File: src/rtl/alu_result_uart_tx_pkg.sv
// Shared definitions for the ALU result UART return path: byte-level FSM
// states, two-byte sequencer states, flags-byte layout and default baud divisor.
package alu_result_uart_tx_pkg;

  // 100 MHz system clock / 115200 baud
  localparam int DEFAULT_CLKS_PER_BIT = 868;

  // Bit positions inside the flags byte (byte 1 of every report)
  localparam int FLAG_CARRY = 0;
  localparam int FLAG_ZERO  = 1;

  // One 8N1 byte: idle line, start bit, eight data bits, stop bit
  typedef enum logic [1:0] {
    TX_IDLE  = 2'd0,
    TX_START = 2'd1,
    TX_DATA  = 2'd2,
    TX_STOP  = 2'd3
  } tx_state_e;

  // Which byte of the two-byte report is on the line
  typedef enum logic [1:0] {
    SEQ_IDLE  = 2'd0,
    SEQ_BYTE0 = 2'd1,
    SEQ_BYTE1 = 2'd2
  } seq_state_e;

  // Pack the ALU flags into the transmitted flags byte; upper bits are zero
  function automatic logic [7:0] make_flags(input logic zero, input logic carry);
    logic [7:0] f;
    f = 8'h00;
    f[FLAG_ZERO]  = zero;
    f[FLAG_CARRY] = carry;
    return f;
  endfunction

endpackage

File: src/rtl/uart_tx_byte.sv
// Single 8N1 byte transmitter: baud counter, bit counter and shifter.
// i_start is taken when idle, or in the last cycle of the stop bit so that a
// following byte starts with no idle gap. o_byte_done marks that last cycle.
module uart_tx_byte
  import alu_result_uart_tx_pkg::*;
#(
  parameter int CLKS_PER_BIT = DEFAULT_CLKS_PER_BIT,
  parameter int NB_BAUD_CNT  = 10
) (
  input  logic       clk,
  input  logic       i_rst,
  input  logic       i_start,
  input  logic [7:0] i_byte,
  output logic       o_tx,
  output logic       o_byte_done
);

  localparam logic [NB_BAUD_CNT-1:0] CNT_LAST = NB_BAUD_CNT'(CLKS_PER_BIT - 1);

  tx_state_e              state_q, state_n;
  logic [NB_BAUD_CNT-1:0] cnt_q, cnt_n;
  logic [2:0]             bit_q, bit_n;
  logic [7:0]             sh_q, sh_n;
  logic                   tx_q, tx_n;
  logic                   wrap;

  assign wrap        = (cnt_q == CNT_LAST);
  assign o_byte_done = (state_q == TX_STOP) && wrap;
  assign o_tx        = tx_q;

  // State, counters, shifter and the registered line
  always_ff @(posedge clk or posedge i_rst) begin
    if (i_rst) begin
      state_q <= TX_IDLE;
      cnt_q   <= '0;
      bit_q   <= '0;
      sh_q    <= '0;
      tx_q    <= 1'b1;
    end else begin
      state_q <= state_n;
      cnt_q   <= cnt_n;
      bit_q   <= bit_n;
      sh_q    <= sh_n;
      tx_q    <= tx_n;
    end
  end

  // Next-state logic; the line value is decided one cycle ahead so o_tx is a flop
  always_comb begin
    state_n = state_q;
    cnt_n   = cnt_q;
    bit_n   = bit_q;
    sh_n    = sh_q;
    tx_n    = tx_q;
    case (state_q)
      TX_IDLE: begin
        cnt_n = '0;
        tx_n  = 1'b1;
        if (i_start) begin
          state_n = TX_START;
          bit_n   = '0;
          sh_n    = i_byte;
          tx_n    = 1'b0;
        end
      end
      TX_START: begin
        if (wrap) begin
          state_n = TX_DATA;
          cnt_n   = '0;
          tx_n    = sh_q[0];
        end else begin
          cnt_n = cnt_q + 1'b1;
        end
      end
      TX_DATA: begin
        if (wrap) begin
          cnt_n = '0;
          if (bit_q == 3'd7) begin
            state_n = TX_STOP;
            tx_n    = 1'b1;
          end else begin
            bit_n = bit_q + 3'd1;
            sh_n  = {1'b0, sh_q[7:1]};
            tx_n  = sh_q[1];
          end
        end else begin
          cnt_n = cnt_q + 1'b1;
        end
      end
      TX_STOP: begin
        if (wrap) begin
          cnt_n = '0;
          if (i_start) begin
            state_n = TX_START;
            bit_n   = '0;
            sh_n    = i_byte;
            tx_n    = 1'b0;
          end else begin
            state_n = TX_IDLE;
            tx_n    = 1'b1;
          end
        end else begin
          cnt_n = cnt_q + 1'b1;
        end
      end
      default: begin
        state_n = TX_IDLE;
        cnt_n   = '0;
        tx_n    = 1'b1;
      end
    endcase
  end

endmodule

File: src/rtl/alu_result_uart_tx.sv
// ALU result return path: on each accepted request, sends the result byte
// followed by the flags byte ({6'b0, zero, carry}) as two back-to-back 8N1 frames.
// Handshake: a request is accepted on a rising edge where i_valid && o_ready;
// o_ready is high only while idle, requests seen while busy are ignored (no
// queueing), so a requester holds i_valid until it observes o_ready.
module alu_result_uart_tx
  import alu_result_uart_tx_pkg::*;
#(
  parameter int NB_DATA      = 8,
  parameter int CLKS_PER_BIT = DEFAULT_CLKS_PER_BIT,
  parameter int NB_BAUD_CNT  = 10
) (
  input  logic               clk,
  input  logic               i_rst,
  input  logic [NB_DATA-1:0] i_result,
  input  logic               i_zero,
  input  logic               i_carry,
  input  logic               i_valid,
  output logic               o_ready,
  output logic               o_busy,
  output logic               o_done,
  output logic               o_tx
);

  seq_state_e         seq_q, seq_n;
  logic [NB_DATA-1:0] result_q;
  logic [7:0]         flags_q;
  logic               done_q, done_n;
  logic               accept;
  logic               tx_start;
  logic [7:0]         tx_byte;
  logic               byte_done;

  assign accept  = (seq_q == SEQ_IDLE) && i_valid;
  assign o_ready = (seq_q == SEQ_IDLE);
  assign o_busy  = ~o_ready;
  assign o_done  = done_q;

  // Sequencer state and the end-of-report pulse
  always_ff @(posedge clk or posedge i_rst) begin
    if (i_rst) begin
      seq_q  <= SEQ_IDLE;
      done_q <= 1'b0;
    end else begin
      seq_q  <= seq_n;
      done_q <= done_n;
    end
  end

  // Snapshot of the ALU outputs; later input changes cannot reach the line
  always_ff @(posedge clk or posedge i_rst) begin
    if (i_rst) begin
      result_q <= '0;
      flags_q  <= '0;
    end else if (accept) begin
      result_q <= i_result;
      flags_q  <= make_flags(i_zero, i_carry);
    end
  end

  // Two-byte sequencing: byte 0 starts on accept (straight from the inputs,
  // as the snapshot loads on the same edge), byte 1 chains off byte 0's stop bit
  always_comb begin
    seq_n    = seq_q;
    done_n   = 1'b0;
    tx_start = 1'b0;
    tx_byte  = result_q;
    case (seq_q)
      SEQ_IDLE: begin
        if (i_valid) begin
          seq_n    = SEQ_BYTE0;
          tx_start = 1'b1;
          tx_byte  = i_result;
        end
      end
      SEQ_BYTE0: begin
        if (byte_done) begin
          seq_n    = SEQ_BYTE1;
          tx_start = 1'b1;
          tx_byte  = flags_q;
        end
      end
      SEQ_BYTE1: begin
        if (byte_done) begin
          seq_n  = SEQ_IDLE;
          done_n = 1'b1;
        end
      end
      default: seq_n = SEQ_IDLE;
    endcase
  end

  uart_tx_byte #(
    .CLKS_PER_BIT(CLKS_PER_BIT),
    .NB_BAUD_CNT (NB_BAUD_CNT)
  ) u_tx_byte (
    .clk        (clk),
    .i_rst      (i_rst),
    .i_start    (tx_start),
    .i_byte     (tx_byte),
    .o_tx       (o_tx),
    .o_byte_done(byte_done)
  );

endmodule

File: config.mk
export PLATFORM = ihp-sg13g2
export DESIGN_NAME = alu_result_uart_tx
export DESIGN_NICKNAME = d
export VERILOG_FILES = /design/src/rtl/alu_result_uart_tx_pkg.sv /design/src/rtl/uart_tx_byte.sv /design/src/rtl/alu_result_uart_tx.sv
export SDC_FILE = /design/constraint.sdc
export NUM_CORES = 1
export LEC_CHECK = 0
export BUFFER_PORTS_ARGS = -buffer_cell sg13g2_buf_2
export CAP_MARGIN = 20
export CORE_MARGIN = 20
export CORE_UTILIZATION = 60
export CTS_CLUSTER_DIAMETER = 60
export DETAILED_ROUTE_END_ITERATION = 12
export PLACE_DENSITY = 0.83
export SYNTH_ARGS = -nofsm -noshare
export SYNTH_HDL_FRONTEND = slang
export SYNTH_SLANG_ARGS = --single-unit
File: constraint.sdc
create_clock -name clk -period 2.6 [get_ports clk]
set_input_delay 0.52 -clock clk [delete_from_list [all_inputs] [get_ports clk]]
set_output_delay 0.52 -clock clk [all_outputs]
set_load 0.05 [all_outputs]
==> results.py, run 1 <==
metrics = {
    "final_layout": {
        "drive_above_1_share": 0.1218,
        "layout.nets": 247,
        "final_cell_mix": "dfrbpq_1 (34), o21ai_1 (28), nor2_1 (19), nand2_1 (19), buf_2 (16)",
        "num_antenna_cells": 0,
        "final_util": 0.6795,
        "synthToLayoutAreaGrowth_pct": 8.279,
        "stdcell_area_um2": 3631,
        "final_common_cell": "dfrbpq_1",
    },
    "worst_setup_path": {
        "critPathSlowestCell": "buf_1",
        "worstPathArrival_ps": 1580,
        "crit_buf_inv": 4,
        "cp-end-kind": "flip-flop",
        "crit_path_frequent_cell": "buf_1",
        "required_ps": 2690,
        "criticalPathCategory": "in2reg",
        "crit_family": "buffers and inverters",
        "r2r-start": "seq_q[0]",
        "reg2reg_slack_ps": 1120,
        "crit_path_max_incr_delay_ps": 180,
        "path_cells": "buf_2, inv_1, nor2_2, buf_1, buf_1, a21oi_1, a221oi_1, o21ai_1",
        "startpoint_type": "input port",
        "reg2regPathDepth": 5,
        "reg2reg_to": "u_tx_byte.sh_q[5]",
        "worstPathMaxFanout": 7,
    },
    "timing": {
        "skew_ps": 6.737,
        "setup_viol": 0,
        "hold_viol": 0,
        "tns_ps": 0,
        "timing.slew.headroom": 0.7834,
        "rsz0062_at_grt": "false",
        "tightest_slew_ps": 543.1,
        "max_freq_ghz": 0.6731,
        "fin_crit_sh": 0.5714,
        "period_minus_slack_ps": 1486,
        "slew_viol_final": 0,
        "drv_fanout": 0,
    },
    "synth": {
        "synth_warnings": 1,
        "avgSynthCellArea_um2": 16.20,
        "yosys_register_bits": 34,
        "syn_nets": 220,
        "synth-seq-area-share": 0.4968,
        "synthDistinctLibCells": 29,
        "syn_area_um2": 3353,
        "syn_inst": 207,
        "synth_ff_type": "dfrbpq_1",
    },
    "floorplan": {
        "tapCellCount": 0,
        "die_area_um2": 13170,
        "fp.dieH_um": 114.8,
        "fp.dieW_um": 114.8,
        "ios": 17,
        "fp-row-count": 19,
        "core_um2": 5343,
        "start_util": 0.6275,
    },
    "global_routing": {
        "grt.total_usage": 0.06462,
        "grt_max_degree": 9,
        "grt_pass1_wl_um": 9302,
        "antenna_found_initial": 0,
        "overflow": 0,
        "grt_pass1_vias": 1565,
    },
    "hold_path": {
        "worstHoldPathCells": 2,
        "min-delay-start": "u_tx_byte.sh_q[4]",
        "hold_class": "reg2reg",
        "min_to": "u_tx_byte.sh_q[4]",
    },
    "clocking": {
        "clkSlewWorstSetupHoldPaths_ps": 40,
        "h-tree-depth": 3,
        "clock_latency_ps": 220,
        "cts_resized": 0,
        "hold_buffers": 0,
        "clockBufferDepth": 2,
        "root_buffer": "buf_4",
        "cts_tree": "done",
        "cts_sinks": 34,
        "cts_setup_buffers": 0,
        "numCtsBuffers": 9,
    },
    "flow_run": {
        "drv_cap": 0,
    },
    "route": {
        "via_count": 1615,
        "dr.pass1.iters": 4,
        "drc": 0,
        "wl_per_cell_um": 24.35,
        "dr.first_iter.drc_count": 99,
        "wl_metal3_um": 2447,
        "metal2_length_um": 2973,
        "postRouteAntennaNets": 0,
        "route.metal4.wl_um": 341,
        "drt_wl_total_um": 5795,
        "via_per_inst": 6.786,
    },
    "power": {
        "total_leakage_power_nw": 128.7,
        "vdd_drop_max_mv": 2.881,
        "power_density_nw_per_um2": 379.7,
    },
    "placed_design": {
        "routabilityCongestion": 0.4776,
        "post-dp-hpwl_um": 4377,
        "io_buffer_count": 16,
        "place_area_um2": 3467,
    },
    "run_status": {
        "outcome": "complete, no violations",
    },
}
registers in the layout (all words and copies together), names as in the netlist:
| signal | cells |
|---|---|
| u_tx_byte.cnt_q | 10 |
| u_tx_byte.sh_q | 8 |
| result_q | 5 |
| u_tx_byte.bit_q | 3 |
| flags_q | 2 |
| seq_q | 2 |
| u_tx_byte.state_q | 2 |
| o_done | 1 |
| u_tx_byte.o_tx | 1 |
Yosys cell counts (all sizes together), types with 5 or more instances:
cell	n	area, um2
inv	10	56.25
xnor2	5	72.58
nor2	21	159.7
a21oi	14	132.5
and2	6	54.43
buf	10	103.4
xor2	5	72.58
nand3	15	136.1
dfrbpq	34	1666
mux2	7	127.0
nor2b	5	45.36
a21o	6	76.20
o21ai	28	254.0
nand2	19	137.9
where the power goes:
| part | internal [mW] | switching (mW) |
|---|---|---|
| Combinational | 0.0799 | 0.0946 |
| Clock | 0.134 | 0.122 |
| Sequential | 0.886 | 0.0625 |
metal layers:
layer   vias to the layer above  track usage  part of all wire
Metal1                      804            -                 -
Metal2                      744       0.1620              0.51
Metal3                       65       0.1024              0.42
Metal4                        2     0.001500             0.059
Metal5                        -            0            0.0055
worst max-delay path by stage:
| stage | from | endpoint | cells after the start |
|---|---|---|---|
| 2_1_floorplan | i_rst | flags_q[0] | 1 |
| 3_3_place_gp | i_valid | u_tx_byte.sh_q[0] | 8 |
| 3_5_place_dp | i_valid | u_tx_byte.sh_q[1] | 8 |
| 4_1_cts | seq_q[0] | o_ready | 3 |
| 5_1_grt | u_tx_byte.cnt_q[0] | u_tx_byte.sh_q[6] | 5 |
| 6_report | i_valid | u_tx_byte.sh_q[1] | 8 |
layout make-up:
class	count	area (um2)
inverter	10	56.25
sequential	34	1666
clock buffer	9	130.6
clock inverter	6	32.66
timing repair buffer	26	217.7
fill	250	1713
multi-input combinational	153	1528
kinds of logic after synthesis:
logic type	after synthesis	share of synthesized area
AND/OR/NAND/NOR	84	0.2202
AO/OA/AOI/OAI	52	0.1542
flip-flops	34	0.4968
buffers and inverters	20	0.04762
XOR/XNOR	10	0.04329
multiplexers	7	0.03788
worst register-to-register path: cells and delay by family (launching register included):
family,cells,stage delay [ps]
AO/OA/AOI/OAI,1,270
flip-flops,1,220
multiplexers,1,200
AND/OR/NAND/NOR,3,690
per-stage QoR:
step	hold WS (ps)	instances	setup slack (ps)	power (mW)
after floorplan	268.8	207	1283	1.071
after global placement	287.4	223	1026	1.117
after detailed placement	298.5	223	926.2	1.129
after CTS	311.9	238	1131	1.386
after global routing	328.9	238	1056	1.440
final	311.4	238	1114	1.378
(Power assumes the default switching activity.)
==> inputs of run 2 (changes only) <==
- ABC_AREA: unset -> 1
- CORE_UTILIZATION: 60 -> 58
- PLACE_DENSITY: 0.83 -> 0.8
- clock period: 2.6 -> 1.4 ns (I/O delays scaled with it)
==> run 2 against run 1 <==
  * Total power up 38%
  * Synthesized cell count up 6.8%
  * Global-route usage down 0.70 points
  * Cell count up 13%
  * Flip-flop and latch count up 3
  * Worst setup slack worse by 990 ps
  * Combinational power down 82%
  * Synthesized area up 2.5%
  * First-iteration DRC count down 30%
  * Sequential power up 46%
  * Critical path depth up 4
  * Critical path type is now reg2reg
  * Largest cell class unchanged
  * Largest power group unchanged
==> results.py, run 2 <==
metrics = {
    "route": {
        "dr.pass1.iters": 4,
        "drt_wl_total_um": 5320,
        "wl_per_cell_um": 19.70,
        "postRouteAntennaNets": 0,
        "via_count": 1532,
        "via_per_inst": 5.674,
        "drc": 0,
        "dr.first_iter.drc_count": 69,
    },
    "timing": {
        "drv_fanout": 0,
        "rsz0062_at_grt": "false",
        "skew_ps": 4.584,
        "period_minus_slack_ps": 1276,
        "timing.slew.headroom": 0.9128,
        "setup_viol": 0,
        "hold_viol": 0,
        "tns_ps": 0,
        "max_freq_ghz": 0.7835,
        "holdWs_ps": 251.1,
        "fin_crit_sh": 0.9116,
        "slew_viol_final": 0,
        "tightest_slew_ps": 218.5,
    },
    "floorplan": {
        "fp.dieW_um": 117.0,
        "start_util": 0.6234,
        "die_area_um2": 13690,
        "tapCellCount": 0,
        "core_um2": 5516,
        "fp-row-count": 19,
        "fp.dieH_um": 117.0,
        "ios": 17,
    },
    "synth": {
        "yosys_register_bits": 37,
        "synthTopCellsByCount": "nand2_1 (39), dfrbpq_1 (37), inv_1 (25), nor2_1 (23), nand2_2 (18)",
        "yosysMostFrequentCell": "nand2_1",
        "syn_inst": 221,
        "yosys-top-cells-area": "dfrbpq_1 (53%), nand2_1 (8.2%), nand2_2 (5.7%)",
        "synth_top_area_share": 0.5272,
        "synthDistinctLibCells": 24,
        "syn_area_um2": 3438,
        "synth_warnings": 1,
        "syn_nets": 234,
        "synth-seq-area-share": 0.5272,
        "avgSynthCellArea_um2": 15.56,
        "synth_ff_type": "dfrbpq_1",
        "yosys.area.top_type": "dfrbpq_1",
    },
    "global_routing": {
        "overflow": 0,
        "grt_pass1_vias": 1597,
        "use_metal3": 0.09366,
        "grt_util_metal4": 0,
        "grt_max_degree": 9,
        "grt.busiest_layer": "Metal2",
        "grt.total_usage": 0.05761,
        "grt_pass1_wl_um": 8877,
        "metal2_usage": 0.1429,
        "antenna_found_initial": 0,
    },
    "final_layout": {
        "drive_above_1_share": 0.2259,
        "largest_register_ffs": 10,
        "final_cell_mix": "nand2_1 (37), dfrbpq_1 (37), inv_1 (28)",
        "stdcell_area_um2": 3892,
        "layout.nets": 282,
        "regMostFlops": "u_tx_byte.cnt_q",
        "num_antenna_cells": 0,
        "reg_top3": "u_tx_byte.cnt_q (10), result_q (8), u_tx_byte.sh_q (8)",
        "synthToLayoutAreaGrowth_pct": 13.19,
        "final_util": 0.7056,
    },
    "run_status": {
        "outcome": "complete, no violations",
    },
    "worst_setup_path": {
        "r2r-start": "u_tx_byte.cnt_q[9]",
        "reg2reg_to": "u_tx_byte.bit_q[2]",
        "reg2regPathDepth": 12,
        "criticalPathCategory": "reg2reg",
        "reg2reg_slack_ps": 120,
        "worstPathArrival_ps": 1380,
        "required_ps": 1510,
        "cp-end-kind": "flip-flop",
        "startpoint_type": "flip-flop",
        "crit_start": "u_tx_byte.cnt_q[9]",
        "cp-endpoint": "u_tx_byte.bit_q[2]",
        "worstPathMaxFanout": 4,
    },
    "power": {
        "vdd_drop_max_mv": 6.190,
        "power.total_mw": 1.908,
        "total_leakage_power_nw": 122.4,
        "power_density_nw_per_um2": 490.3,
    },
    "clocking": {
        "cts_tree": "done",
        "numCtsBuffers": 9,
        "clkSlewWorstSetupHoldPaths_ps": 40,
        "clock_latency_ps": 220,
        "clockBufferDepth": 2,
        "root_buffer": "buf_4",
        "cts_sinks": 37,
        "h-tree-depth": 3,
    },
    "placed_design": {
        "place_area_um2": 3705,
        "post-dp-hpwl_um": 4127,
        "routabilityCongestion": 0.4780,
        "io_buffer_count": 16,
    },
    "flow_run": {
        "drv_cap": 0,
    },
    "hold_path": {
        "hold_class": "in2reg",
    },
}
run 2: kinds of logic after synthesis:
kind of cell	share of synthesized area
AND/OR/NAND/NOR	0.3288
flip-flops	0.5272
buffers and inverters	0.06016
AO/OA/AOI/OAI	0.04169
multiplexers	0.04222
run 2: power breakdown:
group | internal [mW] | switching, mW
combinational | 0.0128 | 0.0183
clock | 0.242 | 0.241
sequential | 1.39 | 0
run 2: worst min path at each step:
stage                            start            endpoint  slack (ps)  cells past startpoint
finish                          i_zero          flags_q[1]         250                      2
global route               i_result[0]         result_q[0]         240                      2
CTS                             i_zero          flags_q[1]         240                      2
detailed placement  u_tx_byte.cnt_q[0]  u_tx_byte.cnt_q[0]         280                      1
global placement    u_tx_byte.cnt_q[0]  u_tx_byte.cnt_q[0]         270                      1
floorplan           u_tx_byte.cnt_q[0]  u_tx_byte.cnt_q[0]         260                      1
run 2: final cells by class:
class | instances | area, um2
Clock buffer | 9 | 130.6
Inverter | 27 | 154.2
Timing Repair Buffer | 41 | 341.1
Clock inverter | 3 | 16.33
Fill cell | 260 | 1624
Sequential cell | 37 | 1813
Multi-Input combinational cell | 153 | 1437
run 2: layer usage:
| metal | vias up | wire length (um) |
|---|---|---|
| Metal3 | 20 | 2545 |
| Metal4 | 0 | 70 |
| Metal5 | - | 0 |
| Metal2 | 671 | 2704 |
| Metal1 | 841 | - |
run 2: repair_timing:
action | 4_1_cts | 5_1_grt
setup buffers | 0 | 3
endpoints found under the setup margin | 0 | 12
resized for setup | 0 | 6
hold buffers | 0 | 0
run 2: worst max-delay path, cell delays in order (launching register included):
cell,delay [ps]
dfrbpq_1,200
nand2_1,90
nor2_2,90
nand2_2,60
nor3_2,100
nand3_1,120
nand2_2,60
nand2_2,70
nand2_2,50
nand2_2,80
buf_1,120
nand2_1,50
nand2_1,60
run 2: metrics by stage:
step | cells | worst slack, ps
4_1_cts | 267 | 65.65
2_1_floorplan | 221 | 172.2
3_3_place_gp | 255 | 102.0
6_report | 270 | 123.8
3_5_place_dp | 255 | 81.98
5_1_grt | 270 | 4.495
==> inputs of run 3 (changes only) <==
- BUFFER_PORTS_ARGS: -buffer_cell sg13g2_buf_2 -> -buffer_cell sg13g2_buf_4
- GPL_TIMING_DRIVEN: unset -> 0
==> run 3 against run 2 <==
  * Die area stayed put
  * Global-route usage is 0.56 points higher
  * Sequential share of layout area is 3.3 points lower
  * Register-to-register slack worse by 70 ps
  * Combinational power is 15% higher
  * Critical endpoint is now u_tx_byte.sh_q[3]
  * Largest power group unchanged
  * Highest routed layer unchanged
==> results.py, run 3 (same netlist as run 2, synthesis figures left out) <==
metrics = {
    "timing": {
        "drv_fanout": 0,
        "hold_viol": 0,
        "max_freq_ghz": 0.7414,
        "rsz0062_at_grt": "true",
        "tightest_slew_ps": 304.5,
        "skew_ps": 3.514,
        "holdWs_ps": 245.4,
        "setup_viol": 0,
        "fin_crit_sh": 0.9634,
        "slew_viol_final": 0,
        "worst_slack_ps": 51.17,
        "timing.slew.headroom": 0.8786,
        "period_minus_slack_ps": 1349,
    },
    "route": {
        "via_count": 1586,
        "postRouteAntennaNets": 0,
        "via_per_inst": 5.624,
        "wl_per_cell_um": 20.94,
        "drt_wl_total_um": 5906,
        "dr.first_iter.drc_count": 126,
        "drc": 0,
        "dr.pass1.iters": 5,
    },
    "worst_setup_path": {
        "required_ps": 1500,
        "reg2regPathDepth": 15,
        "reg2reg_to": "u_tx_byte.sh_q[3]",
        "startpoint_type": "flip-flop",
        "r2r-start": "u_tx_byte.cnt_q[4]",
        "reg2reg_slack_ps": 50,
        "cp-end-kind": "flip-flop",
        "worstPathMaxFanout": 8,
        "worstPathArrival_ps": 1450,
        "criticalPathCategory": "reg2reg",
    },
    "global_routing": {
        "grt_max_degree": 9,
        "overflow": 0,
        "antenna_found_initial": 0,
        "grt.total_usage": 0.06317,
        "grt_pass1_vias": 1598,
        "grt_pass1_wl_um": 9597,
    },
    "final_layout": {
        "final_util": 0.7638,
        "final_cell_mix": "dfrbpq_1 (32), nand2_1 (31), inv_1 (28)",
        "largest_register_ffs": 10,
        "reg_top3": "u_tx_byte.cnt_q (10), result_q (8), u_tx_byte.sh_q (8)",
        "final_common_cell": "dfrbpq_1",
        "num_antenna_cells": 0,
        "num-fill-cells": 236,
        "synthToLayoutAreaGrowth_pct": 22.53,
        "layout.nets": 294,
        "layoutNonFillerInstCount": 282,
        "regMostFlops": "u_tx_byte.cnt_q",
        "stdcell_area_um2": 4213,
        "drive_above_1_share": 0.2872,
    },
    "power": {
        "vdd_drop_max_mv": 4.596,
        "power_frac_clock": 0.249,
        "power_density_nw_per_um2": 452.5,
        "p_sw_mw": 0.2499,
        "total_leakage_power_nw": 109.3,
        "internal_power_mw": 1.656,
        "seqPwrFrac": 0.733,
        "combPwrFrac": 0.019,
        "power_switching_share": 0.1311,
    },
    "clocking": {
        "cts_tree": "done",
        "clock_latency_ps": 220,
        "h-tree-depth": 3,
        "clkSlewWorstSetupHoldPaths_ps": 40,
        "cts_sinks": 37,
        "clockBufferDepth": 2,
        "numCtsBuffers": 9,
        "root_buffer": "buf_4",
        "hold_buffers": 0,
    },
    "floorplan": {
        "tapCellCount": 0,
        "die_area_um2": 13690,
        "start_util": 0.6234,
        "fp.dieW_um": 117.0,
        "ios": 17,
        "core_um2": 5516,
        "fp.dieH_um": 117.0,
        "fp-row-count": 19,
    },
    "placed_design": {
        "placed_cells": 250,
        "post-place-ws_ps": -396.5,
        "io_buffer_count": 16,
        "routabilityCongestion": 0.4765,
        "place_area_um2": 3769,
        "post-dp-hpwl_um": 4046,
    },
    "hold_path": {
        "min-delay-start": "i_result[0]",
        "min_to": "result_q[0]",
        "hold_class": "in2reg",
        "worstHoldPathCells": 2,
    },
    "flow_run": {
        "drv_cap": 0,
    },
    "run_status": {
        "outcome": "complete, no violations",
    },
}
==> run 3: cell count changes in the layout (fill, tap and decap cells not counted) <==
cell,before,now
buf_4,10,27
buf_2,20,5
buf_1,20,26
nand2_1,37,31
nand2_2,20,26
dfrbpq_1,37,32
dfrbpq_2,0,5
buf_8,0,3
nor3_1,15,13
nor3_2,1,3
a21oi_1,6,5
a21oi_2,0,1
buf_16,0,1
==> run 3: final cells by class <==
cell class / instances / area [um2] / share of cell area
plain buffers: 4 / 52.62 / 0.01249
clock buffers: 9 / 130.6 / 0.03101
clock inverters: 3 / 16.33 / 0.003876
inverters: 27 / 154.2 / 0.03661
multi-input cells: 153 / 1479 / 0.3510
flip-flops and latches: 37 / 1822 / 0.4324
repair buffers: 49 / 558.8 / 0.1326
==> run 3: power by group through the flow <==
stage | clock network (mW) | logic, mW | registers [mW]
global placement | 0 | 0.0313 | 1.41
global route | 0.532 | 0.0386 | 1.39
CTS | 0.487 | 0.0364 | 1.40
detailed placement | 0 | 0.0364 | 1.41
finish | 0.474 | 0.0359 | 1.40
floorplan | 0 | 0.00984 | 1.41
==> run 3: worst max path at each step <==
stage                     cells past startpoint                end          startpoint
after CTS                                    17  u_tx_byte.sh_q[6]  u_tx_byte.cnt_q[4]
after floorplan                               7  u_tx_byte.sh_q[7]            seq_q[1]
final                                        15  u_tx_byte.sh_q[3]  u_tx_byte.cnt_q[4]
after detailed placement                     16  u_tx_byte.sh_q[5]  u_tx_byte.cnt_q[0]
after global routing                         15  u_tx_byte.sh_q[3]  u_tx_byte.cnt_q[4]
after global placement                        2        result_q[6]               i_rst
==> run 3: routing by layer <==
metal / vias up / global-route usage / wire (um)
Metal1: 858 / - / -
Metal2: 688 / 0.1583 / 3097
Metal3: 40 / 0.1014 / 2597
Metal4: 0 / 0 / 211
Metal5: - / 0 / 0
==> run 3: metrics by stage <==
step | total power [mW] | setup TNS [ps]
after floorplan | 1.421 | 0
after global placement | 1.443 | -1079
after detailed placement | 1.447 | -3499
after CTS | 1.920 | 0
after global routing | 1.965 | -253.2
final | 1.906 | 0
==> run 3: what timing repair did <==
item / CTS / global route
resized for setup: 18 / 19
pin swaps: 3 / 6
setup endpoints to repair: 11 / 13
setup buffers: 18 / 7
==> run 3: worst max-delay path: stages, from the launching register on <==
cell and delay, ps:
dfrbpq_2 200, inv_4 30, nand2_2 40, nor2_2 80
nand2_2 60, nor3_2 100, buf_1 100, buf_1 70
nor2_1 60, inv_1 70, buf_4 120, nand2_2 70
buf_8 90, buf_8 70, nand2_2 30, nand2_1 50
